[src/rtl/serial_comparator_msb_pkg.sv]
// Shared types and constants for the MSB-first serial magnitude comparator.
// The optional CMP_EARLY_EXIT_EN build changes only latency, never results.
package serial_comparator_msb_pkg;

  localparam int DEFAULT_WIDTH = 16;
  localparam int DEFAULT_SLICE = 4;

  typedef enum logic {
    IDLE = 1'b0,
    SCAN = 1'b1
  } state_t;

  localparam logic [1:0] RES_EQ = 2'b00;
  localparam logic [1:0] RES_GT = 2'b01;
  localparam logic [1:0] RES_LT = 2'b10;

  // Result code to {F_eq, F_gt, F_lt}; exactly one bit set.
  function automatic logic [2:0] flags_of(input logic [1:0] res);
    case (res)
      RES_GT:  flags_of = 3'b010;
      RES_LT:  flags_of = 3'b001;
      default: flags_of = 3'b100;
    endcase
  endfunction

endpackage

[src/rtl/serial_comparator_msb_if.sv]
// Start/done handshake, operand and result bundle for serial_comparator_msb.
interface serial_comparator_msb_if
  import serial_comparator_msb_pkg::*;
#(
  parameter int WIDTH = DEFAULT_WIDTH
) ();

  logic             start;
  logic [WIDTH-1:0] A;
  logic [WIDTH-1:0] B;
  logic             busy;
  logic             done;
  logic             F_eq;
  logic             F_gt;
  logic             F_lt;

  modport master (
    output start, A, B,
    input  busy, done, F_eq, F_gt, F_lt
  );

  modport slave (
    input  start, A, B,
    output busy, done, F_eq, F_gt, F_lt
  );

endinterface

[src/rtl/serial_comparator_msb_cmp_slice_4b.sv]
// Combinational unsigned compare of one slice; a single instance is shared
// across all slices by the top-level index mux.
module cmp_slice_4b #(
  parameter int SLICE = 4
) (
  input  logic [SLICE-1:0] a,
  input  logic [SLICE-1:0] b,
  output logic             eq,
  output logic             gt,
  output logic             lt
);

  assign eq = (a == b);
  assign gt = (a > b);
  assign lt = (a < b);

endmodule

[src/rtl/serial_comparator_msb.sv]
// MSB-first multi-cycle unsigned comparator, one slice per clock.
// Define CMP_EARLY_EXIT_EN to stop at the first differing slice.
//
// state | meaning
// IDLE  | waiting for start; flags hold the last result
// SCAN  | comparing slice `index` of the latched operands, MSB first
module serial_comparator_msb
  import serial_comparator_msb_pkg::*;
#(
  parameter int WIDTH = DEFAULT_WIDTH,
  parameter int SLICE = DEFAULT_SLICE
) (
  input logic                  clk,
  input logic                  rst,
  serial_comparator_msb_if.slave bus
);

  localparam int NS = WIDTH / SLICE;
  localparam int IW = (NS > 1) ? $clog2(NS) : 1;

  state_t           state;
  logic [IW-1:0]    index;
  logic [WIDTH-1:0] a_q;
  logic [WIDTH-1:0] b_q;
  logic             busy_q;
  logic             done_q;
  logic [2:0]       flags_q;

  logic [SLICE-1:0] a_slice;
  logic [SLICE-1:0] b_slice;
  logic             s_eq;
  logic             s_gt;
  logic             s_lt;
  logic [1:0]       slice_res;

`ifndef CMP_EARLY_EXIT_EN
  // First differing slice from the MSB; lower slices must not overwrite it.
  logic             decided;
  logic [1:0]       res_q;
`endif

  assign a_slice = a_q[int'(index)*SLICE +: SLICE];
  assign b_slice = b_q[int'(index)*SLICE +: SLICE];

  cmp_slice_4b #(.SLICE(SLICE)) u_slice (
    .a  (a_slice),
    .b  (b_slice),
    .eq (s_eq),
    .gt (s_gt),
    .lt (s_lt)
  );

  assign slice_res = s_gt ? RES_GT : (s_lt ? RES_LT : RES_EQ);

  always_ff @(posedge clk) begin
    if (rst) begin
      state   <= IDLE;
      index   <= '0;
      a_q     <= '0;
      b_q     <= '0;
      busy_q  <= 1'b0;
      done_q  <= 1'b0;
      flags_q <= 3'b000;
`ifndef CMP_EARLY_EXIT_EN
      decided <= 1'b0;
      res_q   <= RES_EQ;
`endif
    end else begin
      done_q <= 1'b0;
      case (state)
        IDLE: begin
          if (bus.start) begin
            a_q     <= bus.A;
            b_q     <= bus.B;
            index   <= IW'(NS - 1);
            flags_q <= 3'b000;
            busy_q  <= 1'b1;
            state   <= SCAN;
`ifndef CMP_EARLY_EXIT_EN
            decided <= 1'b0;
            res_q   <= RES_EQ;
`endif
          end
        end
        SCAN: begin
`ifdef CMP_EARLY_EXIT_EN
          if (!s_eq || index == '0) begin
            flags_q <= flags_of(slice_res);
            done_q  <= 1'b1;
            busy_q  <= 1'b0;
            state   <= IDLE;
          end else begin
            index <= index - IW'(1);
          end
`else
          if (!decided && !s_eq) begin
            decided <= 1'b1;
            res_q   <= slice_res;
          end
          if (index == '0) begin
            flags_q <= flags_of(decided ? res_q : slice_res);
            done_q  <= 1'b1;
            busy_q  <= 1'b0;
            state   <= IDLE;
          end else begin
            index <= index - IW'(1);
          end
`endif
        end
        default: state <= IDLE;
      endcase
    end
  end

  assign bus.busy = busy_q;
  assign bus.done = done_q;
  assign bus.F_eq = flags_q[2];
  assign bus.F_gt = flags_q[1];
  assign bus.F_lt = flags_q[0];

endmodule
[src/flat_wrapper.sv]
// flat-port wrapper written by rule: the top's interface ports become plain ports
module serial_comparator_msb_flat import serial_comparator_msb_pkg::*;
#(
  parameter int WIDTH = DEFAULT_WIDTH,
  parameter int SLICE = DEFAULT_SLICE
)
  (clk, rst, bus_start, bus_A, bus_B, bus_busy, bus_done, bus_F_eq, bus_F_gt, bus_F_lt);
  serial_comparator_msb_if #(.WIDTH(WIDTH)) bus_i ();
  input logic clk;
  input logic rst;
  input wire logic [$bits(bus_i.start)-1:0] bus_start;
  input wire logic [$bits(bus_i.A)-1:0] bus_A;
  input wire logic [$bits(bus_i.B)-1:0] bus_B;
  output wire logic [$bits(bus_i.busy)-1:0] bus_busy;
  output wire logic [$bits(bus_i.done)-1:0] bus_done;
  output wire logic [$bits(bus_i.F_eq)-1:0] bus_F_eq;
  output wire logic [$bits(bus_i.F_gt)-1:0] bus_F_gt;
  output wire logic [$bits(bus_i.F_lt)-1:0] bus_F_lt;
  assign bus_i.start = bus_start;
  assign bus_i.A = bus_A;
  assign bus_i.B = bus_B;
  assign bus_busy = bus_i.busy;
  assign bus_done = bus_i.done;
  assign bus_F_eq = bus_i.F_eq;
  assign bus_F_gt = bus_i.F_gt;
  assign bus_F_lt = bus_i.F_lt;
  serial_comparator_msb #(.WIDTH(WIDTH), .SLICE(SLICE)) u_core (.clk(clk), .rst(rst), .bus(bus_i));
endmodule
[config.mk]
export PLATFORM = ihp-sg13g2
export DESIGN_NAME = serial_comparator_msb_flat
export DESIGN_NICKNAME = d
export VERILOG_FILES = /design/src/rtl/serial_comparator_msb_pkg.sv /design/src/rtl/serial_comparator_msb_if.sv /design/src/rtl/serial_comparator_msb_cmp_slice_4b.sv /design/src/rtl/serial_comparator_msb.sv /design/src/flat_wrapper.sv
export SDC_FILE = /design/constraint.sdc
export NUM_CORES = 1
export LEC_CHECK = 0
export BUFFER_PORTS_ARGS = -buffer_cell sg13g2_buf_2
export CAP_MARGIN = 20
export CORE_MARGIN = 20
export CORE_UTILIZATION = 44
export DETAILED_ROUTE_END_ITERATION = 10
export HOLD_SLACK_MARGIN = 0.12
export PLACE_DENSITY = 0.62
export SYNTH_ARGS = -nofsm -noshare
export SYNTH_HDL_FRONTEND = slang
export SYNTH_SLANG_ARGS = --single-unit
[constraint.sdc]
create_clock -name clk -period 3.2 [get_ports clk]
set_input_delay 0 -clock clk [delete_from_list [all_inputs] [get_ports clk]]
set_output_delay 0 -clock clk [all_outputs]
set_load 0.02 [all_outputs]
Yosys cells after proc, flatten, opt, wreduce, memory -nomap -nowiden
Index checks and enable logic that the tools add are counted.
{"block": "totals", "regBits": 43, "latchBits": 0, "ram_bits": 0, "rom_bits": 0, "in_bits": 35, "word_cells": 54, "n_memories": 0}
{"block": "op_classes", "n_addsub": 1, "mul": 0, "div": 0, "n_lt_le_gt_ge": 2, "n_eq_ne": 7, "n_shift": 2, "mux": 23, "bitwise": 1, "reduce_logical": 9}
{"operator": "$shiftx A16 B5 Y4", "n": 2}
{"operator": "$mux W2", "n": 7}
{"operator": "$pmux W3 S2", "n": 2}
{"operator": "$ne A2 B2 Y1 const B", "n": 4}
{"operator": "$pmux W2 S2", "n": 2}
{"operator": "$reduce_and A2 Y1", "n": 4}
{"operator": "$mux W1", "n": 7}
{"operator": "$mux W3", "n": 2}
{"operator": "$pmux W1 S2", "n": 3}
{"operator": "$eq A4 B4 Y1", "n": 1}
{"operator": "$gt A4 B4 Y1", "n": 1}
{"operator": "$lt A4 B4 Y1", "n": 1}
{"operator": "$eq A2 B1 Y1 const B", "n": 1}
{"operator": "$eq A2 B2 Y1 const B", "n": 1}
{"operator": "$logic_not A1 Y1", "n": 2}
{"operator": "$logic_not A2 Y1", "n": 1}
{"operator": "$reduce_or A2 Y1", "n": 1}
{"operator": "$sub A2 B1 Y2 const B", "n": 1}
{"operator": "$logic_and A1 B1 Y1", "n": 1}
{"operator": "$not A1 Y1", "n": 1}

Longest topological paths before layout
Gate-level depths: netlist of the first run.
{"block": "logic_depth", "ltp_word": 9, "depth_mapped": 8, "ltp_nobuf": 7}

By module
Synthesis of the first run repeated with hierarchy kept, for this count alone.
{"block": "hier_totals", "cells_unflattened": 228, "area_unflattened_um2": 4162.2}
{"module": "serial_comparator_msb", "n_inst": 1, "cells_each": 207, "area_per_inst_um2": 3953.6, "seq_area_each_um2": 2106.5}
{"module": "cmp_slice_4b", "n_inst": 1, "cells_each": 21, "area_per_inst_um2": 208.7, "seq_area_each_um2": 0.0}

Worst setup path before layout of the first run
No wires, ideal clock.
{"block": "synth_timing", "kind": "register -> register", "from": "register u_core.index[0]", "to": "register u_core.flags_q[2]", "setup_ns": 0.127, "arrival_time_ns": 1.189, "t_required_ns": 3.073, "setup_slack_ns": 1.884, "path_stages_with_launch": 7, "path_cell_list": "dfrbpq_1 -> buf_16 -> mux4_1 -> xnor2_1 -> nand4_1 -> mux2_1 -> o21ai_1"}
{"block": "synth_via", "elab_chain_len": 9, "word_cells_on_any_way": 15}
{"item": "start: declaration", "line": "serial_comparator_msb.sv:22", "rtl": "logic [IW-1:0] index;"}
{"item": "start signal: assignment", "line": "serial_comparator_msb.sv:75", "rtl": "index <= IW'(NS - 1);"}
{"item": "start signal: assignment", "line": "serial_comparator_msb.sv:106", "rtl": "index <= index - IW'(1);"}
{"item": "$shiftx A16 B5 Y4, on equally long branches", "line": "serial_comparator_msb.sv:42, serial_comparator_msb.sv:43"}
{"item": "$lt A4 B4 Y1", "line": "serial_comparator_msb_cmp_slice_4b.sv:15", "rtl": "assign lt = (a < b);"}
{"item": "$mux W2 (2 in series)", "line": "serial_comparator_msb.sv:53", "rtl": "assign slice_res = s_gt ? RES_GT : (s_lt ? RES_LT : RES_EQ);"}
{"item": "$mux W2", "line": "serial_comparator_msb.sv:101", "rtl": "flags_q <= flags_of(decided ? res_q : slice_res);"}
{"item": "$eq A2 B2 Y1 / $eq A2 B1 Y1 (equally long branches)", "line": "serial_comparator_msb_pkg.sv:19", "rtl": "case (res)"}
{"item": "$pmux W3 S2", "line": "serial_comparator_msb_pkg.sv:19"}
{"item": "$mux W3", "line": "serial_comparator_msb.sv:100", "rtl": "if (index == '0) begin"}
{"item": "$pmux W3 S2", "line": "serial_comparator_msb.sv:70", "rtl": "case (state)"}
{"item": "end signal: assignment", "line": "serial_comparator_msb.sv:101"}
{"item": "end: declaration", "line": "serial_comparator_msb.sv:27", "rtl": "logic [2:0] flags_q;"}
Several ways; a longest one is shown, not always the timed one. The select of a mux whose other input is x is not followed.
A chain may end at the register's enable or synchronous reset.

Worst setup path after layout of the first run
Same ends and word-level chain as after synthesis.

==> key figures, run 1 <==
Placed design
  – Final HPWL DP: about 5500 µm
  – # port buffers: 39
  – Pre-CTS setup slack: 1.43 ns
  – Routability-driven placement congestion ratio: 0.495

Clock tree
  – Clock Latency Late Sink: 0.23 ns
  – Inserted Clock Buffers: 9
  – Sink Count: 43
  – Clock transition at path regs: 0.04 ns
  – Post-cts sizing count: 0
  – H-Tree Depth: 3
  – Clock buffer depth: 2
  – Post-CTS setup buffer count: 0
  – Root Buffer: buf_4
  – Hold buffers post-CTS: 39
  – CTS tree: done

Critical path
  – Startpoint types: register
  – Worst path depth: 6
  – Crit-path cells: buf_1 > mux4_1 > xnor2_1 > nand4_1 > mux2_1 > o21ai_1
  – Worst setup endpoint: u_core.flags_q[2]
  – Maximum fanout along the worst path: 7
  – Critical Path End Type: register
  – CP max-delay cell: mux4_1
  – CP peak stage delay: 0.35 ns
  – Delay-heaviest family, CP: multiplexers
  – CP arrival: 1.89 ns
  – Reg2reg start: u_core.index[0]
  – CP Class: register to register
  – Path depth of the worst reg2reg path: 6
  – Reg2reg setup slack: between 1 and 1.5 ns
  – Worst EP required: 3.30 ns
  – Crit. Startpoint: u_core.index[0]
  – R2r endpoint: u_core.flags_q[2]
  – Crit path buf inv count: 1

Timing
  – Min Tclk post-route: between 1.5 and 2 ns
  – Max-fanout violation count: 0
  – Period Utilization, post-route: 0.559
  – Worst hold margin: 0.300 ns
  – Final setup violation count: 0
  – Final WS setup: 1.41 ns
  – Count of final hold-check violations: 0
  – RSZ-0062 raised after global routing: false
  – Clk_skew: 0.00329 ns
  – FMAX: roughly 560 MHz
  – Worst slew pin tran: 0.339 ns
  – Max-slew violations: 0
  – TNS Setup: 0 ns
  – Slew HR: 0.865

Finish
  – Sequential cell area: 0.00211 mm²
  – Final #Nets: 396
  – Area delta synth->final: 35.3%
  – Share of layout cells above drive strength 1: 0.132
  – Multi-input logic area: 0.00165 mm²
  – N_diodes: 0
  – Filler cells: 451
  – Util after Layout: 0.628

Die
  – IO Pins: 40
  – Die Wd: roughly 140 µm
  – Tapcells: 0
  – Chip Height: 135 µm
  – Die area: 0.0183 mm²
  – Core area: 0.00858 mm²
  – Row count: 24
  – Starting Density: 0.464

Logic synthesis
  – Seq cells post-synth: 43
  – Area contributors post-synth: dfrbpq_1 53%, nand2_1 13%, mux4_1 8.6%
  – Distinct cell type count after synthesis: 25
  – Synth Area per Inst: 17.5 µm²
  – Top-area cell type share of the netlist area: 0.529
  – Syn Std Cell Area: roughly 0.0040 mm²
  – Register area share after synthesis: 0.529
  – Cell count after synthesis: 228
  – Synthesis warning total: 1
  – Largest area contributor in the netlist: dfrbpq_1

Route
  – Antenna-violating nets left: 0
  – Wire per inst: 20.3 µm
  – Via density: 5.25
  – Residual DRC count: 0
  – Metal2 WL: 3920 µm
  – Drt total wl: between 7000 and 8000 µm
  – Initial DRT Pass Iterations: 4
  – Metal3 wire length: 3320 µm
  – Iter 0 DRT Violations: 91
  – DR vias: approximately 1900
  – DR WL Metal4: 139 µm

Power
  – Leak: 231 nW
  – Power per standard cell area: 218 mW/mm²
  – Total design power: roughly 1.2 mW
  – Worst VDD drop: 3440 µV

Hold path
  – Worst hold stages: 2
  – Worst hold path type: register to register

Global route
  – First-pass GRT wire length: about 12000 µm
  – Vias in the first global route: 1960
  – Antenna violations before repair: 0
  – Largest net degree at the start of global routing: 9
  – Grt ovf: 0
  – Global Route Usage Sum: 0.0584

Status
  – Outcome: completed

Job
  – MaxCap Viol Count: 0
==> cell families after synthesis <==
kind of cell,synth area share
AOI/OAI and AO/OA,0.129
xor gates and xnor gates,0.0182
buffers and inverters,0.0546
DFF,0.529
muxes,0.0906
other,0.00182
and+or+nand+nor,0.177
==> flip-flops by register name (all words and copies together), names as in the netlist <==
register / cells
u_core.a_q: 16
u_core.b_q: 16
u_core.bus.busy: 1
u_core.bus.done: 1
u_core.decided: 1
u_core.flags_q: 3
u_core.index: 2
u_core.res_q: 2
u_core.state: 1
==> layout make-up <==
cell class              count  area share
multi-input cells         160       0.307
clock buffers               9      0.0242
flip-flops and latches     43       0.391
tie cells                  43      0.0579
repair buffers             94       0.205
clock inverters             5     0.00505
inverters                  10      0.0101
==> layout by cell type, fill, tap and decap left out, types with 5 or more instances in the layout <==
master,count
a21oi_1,37
buf_1,16
buf_2,39
buf_4,9
dfrbpq_1,43
dlygate4sd3_1,39
inv_1,15
mux4_1,9
nand2_1,71
nor2_1,6
nor2b_1,5
o21ai_1,8
tiehi,43
==> worst min path at each step <==
stage	startpoint	endpoint	slack (ns)
6_report	u_core.flags_q[2]	u_core.flags_q[2]	0.30
5_1_grt	bus_A[1]	u_core.a_q[1]	0.31
4_1_cts	bus_B[5]	u_core.b_q[5]	0.30
3_5_place_dp	bus_B[5]	u_core.b_q[5]	0.18
3_3_place_gp	bus_A[13]	u_core.a_q[13]	0.17
2_1_floorplan	bus_A[0]	u_core.a_q[0]	0.11
==> synth_stat cells <==
library cell / n
xor2_1: 1
buf_16: 1
nand2b_1: 2
buf_1: 11
and3_1: 1
a221oi_1: 4
buf_4: 1
a22oi_1: 1
nand3_1: 4
dfrbpq_1: 43
nand2_1: 71
nor2_1: 6
nand3b_1: 1
a21oi_1: 37
tiehi: 1
inv_1: 10
nand4_1: 1
nor3_1: 1
nor2b_1: 5
a21o_1: 3
mux2_1: 1
mux4_1: 9
buf_8: 1
o21ai_1: 8
xnor2_1: 4
==> per-stage QoR <==
stage | instance area (µm²) | instances
after floorplan | 4290 | 270
after global placement | 4600 | 311
after detailed placement | 4600 | 311
after CTS | 5390 | 364
after global routing | 5390 | 364
final | 5390 | 364
==> worst register-to-register path, stage delays in order, from the launching register on <==
cell and delay, ns:
dfrbpq_1 0.31, buf_1 0.29, mux4_1 0.35, xnor2_1 0.10, nand4_1 0.33, mux2_1 0.20, o21ai_1 0.09
==> metal layers <==
layer,global-route usage,share of wire
Metal4,0,0.019
Metal3,0.0921,0.45
Metal5,0,0
Metal2,0.148,0.53
==> power breakdown <==
part           switching (mW)  internal, mW
sequential             0.0180         0.768
clock                   0.118         0.108
combinational          0.0735        0.0918
(Power assumes the default switching activity.)
==> run 2: changes to the inputs <==
Settings changed: ABC_AREA set to 1.
Clock period 3.2 ns to 1.7 ns, I/O delays scaled along.
==> run 2 against run 1 <==
  * Critical path depth rose by 8
  * Highest routed layer unchanged
  * Synthesized cell count is 27% higher
  * Non-clock buffer count increased by 4
  * Clock skew about the same
  * Die area is 4.0% higher
  * Worst setup slack lost 1.2 ns
  * Fmax grew 22%
  * Critical path type unchanged
  * Sequential share of layout area fell by 1.3 points
  * Largest cell class unchanged
  * Critical endpoint unchanged
==> key figures, run 2 <==
Global route
  – Vias in the first global route: 2168 (was 1960)
  – Global Route Usage Sum: 0.0576 (was 0.0584)
  – Largest net degree at the start of global routing: 9 (unchanged)
  – Grt ovf: 0 (unchanged)
  – First-pass GRT wire length: 12300 µm (was 11600 µm)
  – Antenna violations before repair: 0 (unchanged)

Logic synthesis
  – Ys flop type: dfrbpq_1 (unchanged)
  – Distinct cell type count after synthesis: 24 (was 25)
  – Cell count after synthesis: 290 (was 228)
  – Largest area contributor in the netlist: dfrbpq_1 (unchanged)
  – Synthesis warning total: 1 (unchanged)
  – Most frequent cell after synthesis: nand2_1 (unchanged)
  – Commonest cells in the netlist: 48 x nand2_1, 45 x inv_1, 43 x dfrbpq_1 (was 71 x nand2_1, 43 x dfrbpq_1, 37 x a21oi_1)
  – Top-area cell type share of the netlist area: 0.500 (was 0.529)
  – Register area share after synthesis: 0.500 (was 0.529)
  – Area contributors post-synth: dfrbpq_1 50%, a21oi_1 8.8%, nand2_1 8.3% (was dfrbpq_1 53%, nand2_1 13%, mux4_1 8.6%)
  – Seq cells post-synth: 43 (unchanged)
  – Synth Area per Inst: 14.5 µm² (was 17.5 µm²)
  – Syn Std Cell Area: 0.00421 mm² (was 0.00398 mm²)

Critical path
  – Critical Path End Type: register (unchanged)
  – Reg2reg setup slack: 0.23 ns (was 1.41 ns)
  – Worst EP required: 1.80 ns (was 3.30 ns)
  – Path depth of the worst reg2reg path: 14 (was 6)
  – Startpoint types: register (unchanged)
  – Maximum fanout along the worst path: 8 (was 7)
  – CP arrival: 1.57 ns (was 1.89 ns)
  – CP Class: register to register (unchanged)
  – Reg2reg start: u_core.index[0] (unchanged)
  – R2r endpoint: u_core.flags_q[2] (unchanged)

Timing
  – Min Tclk post-route: 1.47 ns (was 1.79 ns)
  – Clk_skew: 0.00338 ns (was 0.00329 ns)
  – Final setup violation count: 0 (unchanged)
  – Slew HR: 0.860 (was 0.865)
  – Max-fanout violation count: 0 (unchanged)
  – Period Utilization, post-route: 0.865 (was 0.559)
  – FMAX: 680 MHz (was 559 MHz)
  – Worst slew pin tran: 0.351 ns (was 0.339 ns)
  – RSZ-0062 raised after global routing: false (unchanged)
  – Max-slew violations: 0 (unchanged)
  – Count of final hold-check violations: 0 (unchanged)
  – TNS Setup: 0 ns (unchanged)

Hold path
  – Worst hold endpoint: u_core.index[0] (was u_core.flags_q[2])
  – Worst hold path type: register to register (unchanged)
  – Hold Crit Start: u_core.state (was u_core.flags_q[2])
  – Worst hold stages: 1 (was 2)

Route
  – Iter 0 DRT Violations: 96 (was 91)
  – Residual DRC count: 0 (unchanged)
  – Initial DRT Pass Iterations: 4 (unchanged)
  – Metal3 wire length: 3160 µm (was 3320 µm)
  – DR WL Metal4: 84 µm (was 139 µm)
  – Antenna-violating nets left: 0 (unchanged)
  – DR vias: 2047 (was 1910)
  – Via density: 4.77 (was 5.25)
  – Drt total wl: 7440 µm (was 7380 µm)
  – Wire per inst: 17.3 µm (was 20.3 µm)
  – Metal2 WL: 4200 µm (was 3920 µm)

Job
  – MaxCap Viol Count: 0 (unchanged)

Clock tree
  – Root Buffer: buf_4 (unchanged)
  – Inserted Clock Buffers: 9 (unchanged)
  – CTS tree: done (unchanged)
  – Sink Count: 43 (unchanged)
  – H-Tree Depth: 3 (unchanged)
  – Clock buffer depth: 2 (unchanged)
  – Clock Latency Late Sink: 0.23 ns (about the same)
  – Clock transition at path regs: 0.04 ns (about the same)
  – Post-cts sizing count: 0 (unchanged)

Die
  – IO Pins: 40 (unchanged)
  – Starting Density: 0.458 (was 0.464)
  – Die area: 0.0190 mm² (was 0.0183 mm²)
  – Row count: 25 (was 24)
  – Die Wd: 138 µm (was 135 µm)
  – Tapcells: 0 (unchanged)
  – Core area: 0.00921 mm² (was 0.00858 mm²)
  – Chip Height: 138 µm (was 135 µm)

Finish
  – Commonest non-fill, non-tap cell in the layout: inv_1 (was nand2_1)
  – Filler cells: 520 (was 451)
  – N_diodes: 0 (unchanged)
  – Area delta synth->final: 32.2% (was 35.3%)
  – Commonest non-fill, non-tap cells in the layout: 50 x inv_1, 48 x nand2_1, 43 x dfrbpq_1, 43 x tiehi, 41 x a21oi_1 (was 71 x nand2_1, 43 x dfrbpq_1, 43 x tiehi)
  – Share of layout cells above drive strength 1: 0.172 (was 0.132)
  – Final #Nets: 461 (was 396)
  – Regs by FF count: u_core.a_q x16, u_core.b_q x16, u_core.flags_q x3 (unchanged)

Power
  – Worst VDD drop: 4490 µV (was 3440 µV)
  – Total design power: 2.35 mW (was 1.18 mW)
  – Leak: 254 nW (was 231 nW)
  – Power per standard cell area: 422 mW/mm² (was 218 mW/mm²)

Placed design
  – # port buffers: 39 (unchanged)
  – Final HPWL DP: 5620 µm (was 5480 µm)
  – Routability-driven placement congestion ratio: 0.491 (was 0.495)

Status
  – Outcome: completed (unchanged)
==> run 2: logic make-up after synthesis <==
logic type	Yosys count	synth area share
AOI/OAI and AO/OA	81	0.179
and+or+nand+nor	102	0.207
other	1	0.00172
buffers and inverters	63	0.112
DFF	43	0.500
==> run 2: how the worst max path moves through the flow <==
stage	from	endpoint	slack (ns)	cells past startpoint
6_report	u_core.index[0]	u_core.flags_q[2]	0.23	14
2_1_floorplan	u_core.index[0]	u_core.flags_q[0]	0.43	13
3_3_place_gp	u_core.index[0]	u_core.flags_q[2]	0.26	13
4_1_cts	u_core.index[0]	u_core.flags_q[2]	0.22	14
3_5_place_dp	u_core.index[0]	u_core.flags_q[2]	0.24	13
5_1_grt	u_core.index[0]	u_core.flags_q[2]	0.06	13
==> run 2: through the flow <==
step / instances / cell area (µm²) / worst slack (ns) / hold WS, ns / utilization
after CTS: 429 / 5570 / 0.225 / 0.289 / 0.605
after global routing: 429 / 5570 / 0.0557 / 0.280 / 0.605
after floorplan: 332 / 4520 / 0.432 / 0.0995 / -
final: 429 / 5570 / 0.229 / 0.301 / 0.605
after global placement: 381 / 4860 / 0.257 / 0.164 / 0.527
after detailed placement: 381 / 4860 / 0.239 / 0.166 / 0.527
==> run 2: area by class of cell <==
cell class	count	area (µm²)	area share
timing repair buffer	98	1090	0.196
inverter	48	278	0.0498
tie	43	312	0.0560
multi-input combinational	183	1630	0.292
clock buffer	9	131	0.0235
clock inverter	5	27.2	0.00489
sequential	43	2110	0.378
==> run 2: critical path, stage by stage (launching register included) <==
cell      delay (ns)
dfrbpq_1        0.33
buf_1           0.18
nand2_1         0.08
nand3_1         0.06
nand2_2         0.06
nand2b_2        0.12
nand2_2         0.05
inv_2           0.03
nand2_2         0.04
nand2_2         0.06
nand3_1         0.06
nand2_1         0.05
nand2_1         0.05
nand3_1         0.09
a21oi_1         0.10
==> run 2: where the power goes <==
| part | internal, mW | switching [mW] | total, mW |
|---|---|---|---|
| sequential | 1.47 | 0.0406 | 1.51 |
| clock | 0.203 | 0.229 | 0.433 |
| combinational | 0.187 | 0.218 | 0.405 |
| total | 1.86 | 0.488 | 2.35 |
==> run 2: per-layer routing <==
metal   vias up  part of all wire  track usage
Metal1     1186                 -            -
Metal2      847              0.56        0.150
Metal4        0             0.011            0
Metal5        -                 0            0
Metal3       14              0.42       0.0878
==> run 2: timing repair <==
action                                 in CTS  in global routing
endpoints found under the hold margin      43                  0
hold buffers                               34                  0
setup buffers                               0                  0
==> run 3: changes to the inputs <==
Settings changed: CTS_BUF_LIST set to sg13g2_buf_2.
==> run 3 against run 2 <==
  * Cell count grew 0.23%
  * Design area is 0.59% lower
  * Global-route usage about the same
  * Fmax fell by 0.24%
  * Sequential share of layout area up 0.22 points
  * Worst hold slack got worse by 0.034 ns
  * Total power decreased by 4.4%
  * Die area unchanged
  * Sequential power hardly changed
  * Largest power group unchanged
==> key figures, run 3 (synthesis results as in run 2) <==
Power
  – Total design power: 2.25 mW (was 2.35 mW)
  – Power per standard cell area: 406 mW/mm² (was 422 mW/mm²)
  – Worst VDD drop: 4250 µV (was 4490 µV)
  – Leak: 255 nW (was 254 nW)

Finish
  – Multi-input logic area: 0.00163 mm² (unchanged)
  – N_diodes: 0 (unchanged)
  – Filler cells: 525 (was 520)
  – Final #Nets: 462 (was 461)
  – Commonest non-fill, non-tap cell in the layout: inv_1 (unchanged)
  – Sequential cell area: 0.00211 mm² (unchanged)
  – Finished Layout Cells: 430 (was 429)
  – Area delta synth->final: 31.4% (was 32.2%)
  – Regs by FF count: u_core.a_q x16, u_core.b_q x16, u_core.flags_q x3 (unchanged)
  – Commonest non-fill, non-tap cells in the layout: 50 x inv_1, 48 x nand2_1, 48 x buf_2 (was 50 x inv_1, 48 x nand2_1, 43 x dfrbpq_1, 43 x tiehi, 41 x a21oi_1)
  – Share of layout cells above drive strength 1: 0.172 (about the same)

Critical path
  – CP Class: register to register (unchanged)
  – Crit path buf inv count: 2 (unchanged)
  – Worst EP required: 1.83 ns (was 1.80 ns)
  – Most common cell on crit path: nand2_1 (was nand2_2)
  – Delay-heaviest family, CP: simple AND/OR/NAND/NOR gates (unchanged)
  – Startpoint types: register (unchanged)
  – Crit-path cells: inv_8 > buf_1 > nand2_1 > nand3_1 > nand2_1 > nand2b_2 > nand2_1 > nor2_2 > nand2_1 > nand3_1 > nand2_1 > nand2_1 > nand3_1 > a21oi_1 (was buf_1 > nand2_1 > nand3_1 > nand2_2 > nand2b_2 > nand2_2 > inv_2 > nand2_2 > nand2_2 > nand3_1 > nand2_1 > nand2_1 > nand3_1 > a21oi_1)
  – CP arrival: 1.61 ns (was 1.57 ns)
  – Critical Path End Type: register (unchanged)
  – CP peak stage delay: 0.33 ns (about the same)
  – CP max-delay cell: dfrbpq_1 (unchanged)
  – Maximum fanout along the worst path: 8 (unchanged)

Timing
  – RSZ-0062 raised after global routing: false (unchanged)
  – Final setup violation count: 0 (unchanged)
  – Slew HR: 0.860 (about the same)
  – Max-fanout violation count: 0 (unchanged)
  – TNS Setup: 0 ns (unchanged)
  – FMAX: 678 MHz (was 680 MHz)
  – Min Tclk post-route: 1.47 ns (about the same)
  – Max-slew violations: 0 (unchanged)
  – Count of final hold-check violations: 0 (unchanged)
  – Clk_skew: 0.00666 ns (was 0.00338 ns)
  – Period Utilization, post-route: 0.867 (was 0.865)
  – Worst slew pin tran: 0.350 ns (was 0.351 ns)

Route
  – Via density: 4.78 (was 4.77)
  – Antenna-violating nets left: 0 (unchanged)
  – Metal3 wire length: 3160 µm (about the same)
  – Residual DRC count: 0 (unchanged)
  – DR WL Metal4: 154 µm (was 84 µm)
  – Metal2 WL: 4130 µm (was 4200 µm)
  – Drt total wl: 7440 µm (about the same)
  – Iter 0 DRT Violations: 115 (was 96)
  – Initial DRT Pass Iterations: 4 (unchanged)
  – Wire per inst: 17.3 µm (about the same)
  – DR vias: 2056 (was 2047)

Global route
  – Vias in the first global route: 2168 (unchanged)
  – Global Route Usage Sum: 0.0575 (was 0.0576)
  – Largest net degree at the start of global routing: 9 (unchanged)
  – Grt ovf: 0 (unchanged)
  – First-pass GRT wire length: 12300 µm (about the same)
  – Antenna violations before repair: 0 (unchanged)

Status
  – Outcome: completed (unchanged)

Die
  – IO Pins: 40 (unchanged)
  – Row count: 25 (unchanged)
  – Core area: 0.00921 mm² (unchanged)
  – Die Wd: 138 µm (unchanged)
  – Die area: 0.0190 mm² (unchanged)
  – Chip Height: 138 µm (unchanged)
  – Starting Density: 0.458 (unchanged)
  – Tapcells: 0 (unchanged)

Clock tree
  – Post-CTS setup buffer count: 0 (unchanged)
  – Sink Count: 43 (unchanged)
  – H-Tree Depth: 3 (unchanged)
  – Clock buffer depth: 2 (unchanged)
  – Clock transition at path regs: 0.07 ns (was 0.04 ns)
  – CTS tree: done (unchanged)
  – Inserted Clock Buffers: 9 (unchanged)
  – Clock Latency Late Sink: 0.26 ns (was 0.23 ns)
  – Root Buffer: buf_2 (was buf_4)

Placed design
  – Final HPWL DP: 5620 µm (unchanged)
  – Routability-driven placement congestion ratio: 0.491 (unchanged)
  – # port buffers: 39 (unchanged)
  – Dpl cells: 381 (unchanged)

Hold path
  – Worst hold path type: primary input to register (was register to register)

Job
  – MaxCap Viol Count: 0 (unchanged)
[run 3: what timing repair did]
action	CTS	global route
gates resized for setup	0	0
hold endpoints to repair	43	0
endpoints found under the setup margin	0	0
hold buffers	35	0
[run 3: power breakdown]
part	total (mW)	internal (mW)	switching (mW)
combinational	0.407	0.189	0.218
clock	0.336	0.113	0.222
sequential	1.50	1.46	0.0403
total	2.25	1.77	0.481
[run 3: path summary, 6_finish.rpt]
check / start / depth (start not counted) / to / slack, ns
worst min register to register: u_core.state / 1 / u_core.index[0] / 0.31
worst min-delay path: bus_B[15] / 4 / u_core.b_q[15] / 0.27
worst max-delay path: u_core.index[0] / 14 / u_core.flags_q[2] / 0.23
worst max register to register: u_core.index[0] / 14 / u_core.flags_q[2] / 0.23
[run 3: tightest hold or removal path, cell delays in order]
cell           delay, ns
dlygate4sd3_1       0.36
buf_2               0.08
inv_1               0.03
a21oi_1             0.04
[run 3: final cells by class]
class / instances / share of cell area
inverter: 48 / 0.0501
sequential: 43 / 0.380
tie: 43 / 0.0564
clock buffer: 9 / 0.0147
clock inverter: 5 / 0.00491
multi-input combinational: 183 / 0.294
timing repair buffer: 99 / 0.200
[run 3: per-layer routing]
metal	GRT usage	up-vias	share of wire
Metal3	0.0867	25	0.42
Metal4	0	0	0.021
Metal1	-	1186	-
Metal5	0	-	0
Metal2	0.151	845	0.55
[run 3: metrics by stage]
step	setup slack (ns)	util	hold WS, ns	area [µm²]
floorplan	0.432	-	0.0995	4520
global placement	0.257	0.527	0.164	4860
detailed placement	0.239	0.527	0.166	4860
CTS	0.219	0.601	0.244	5540
global route	0.0518	0.601	0.230	5540
finish	0.226	0.601	0.267	5540
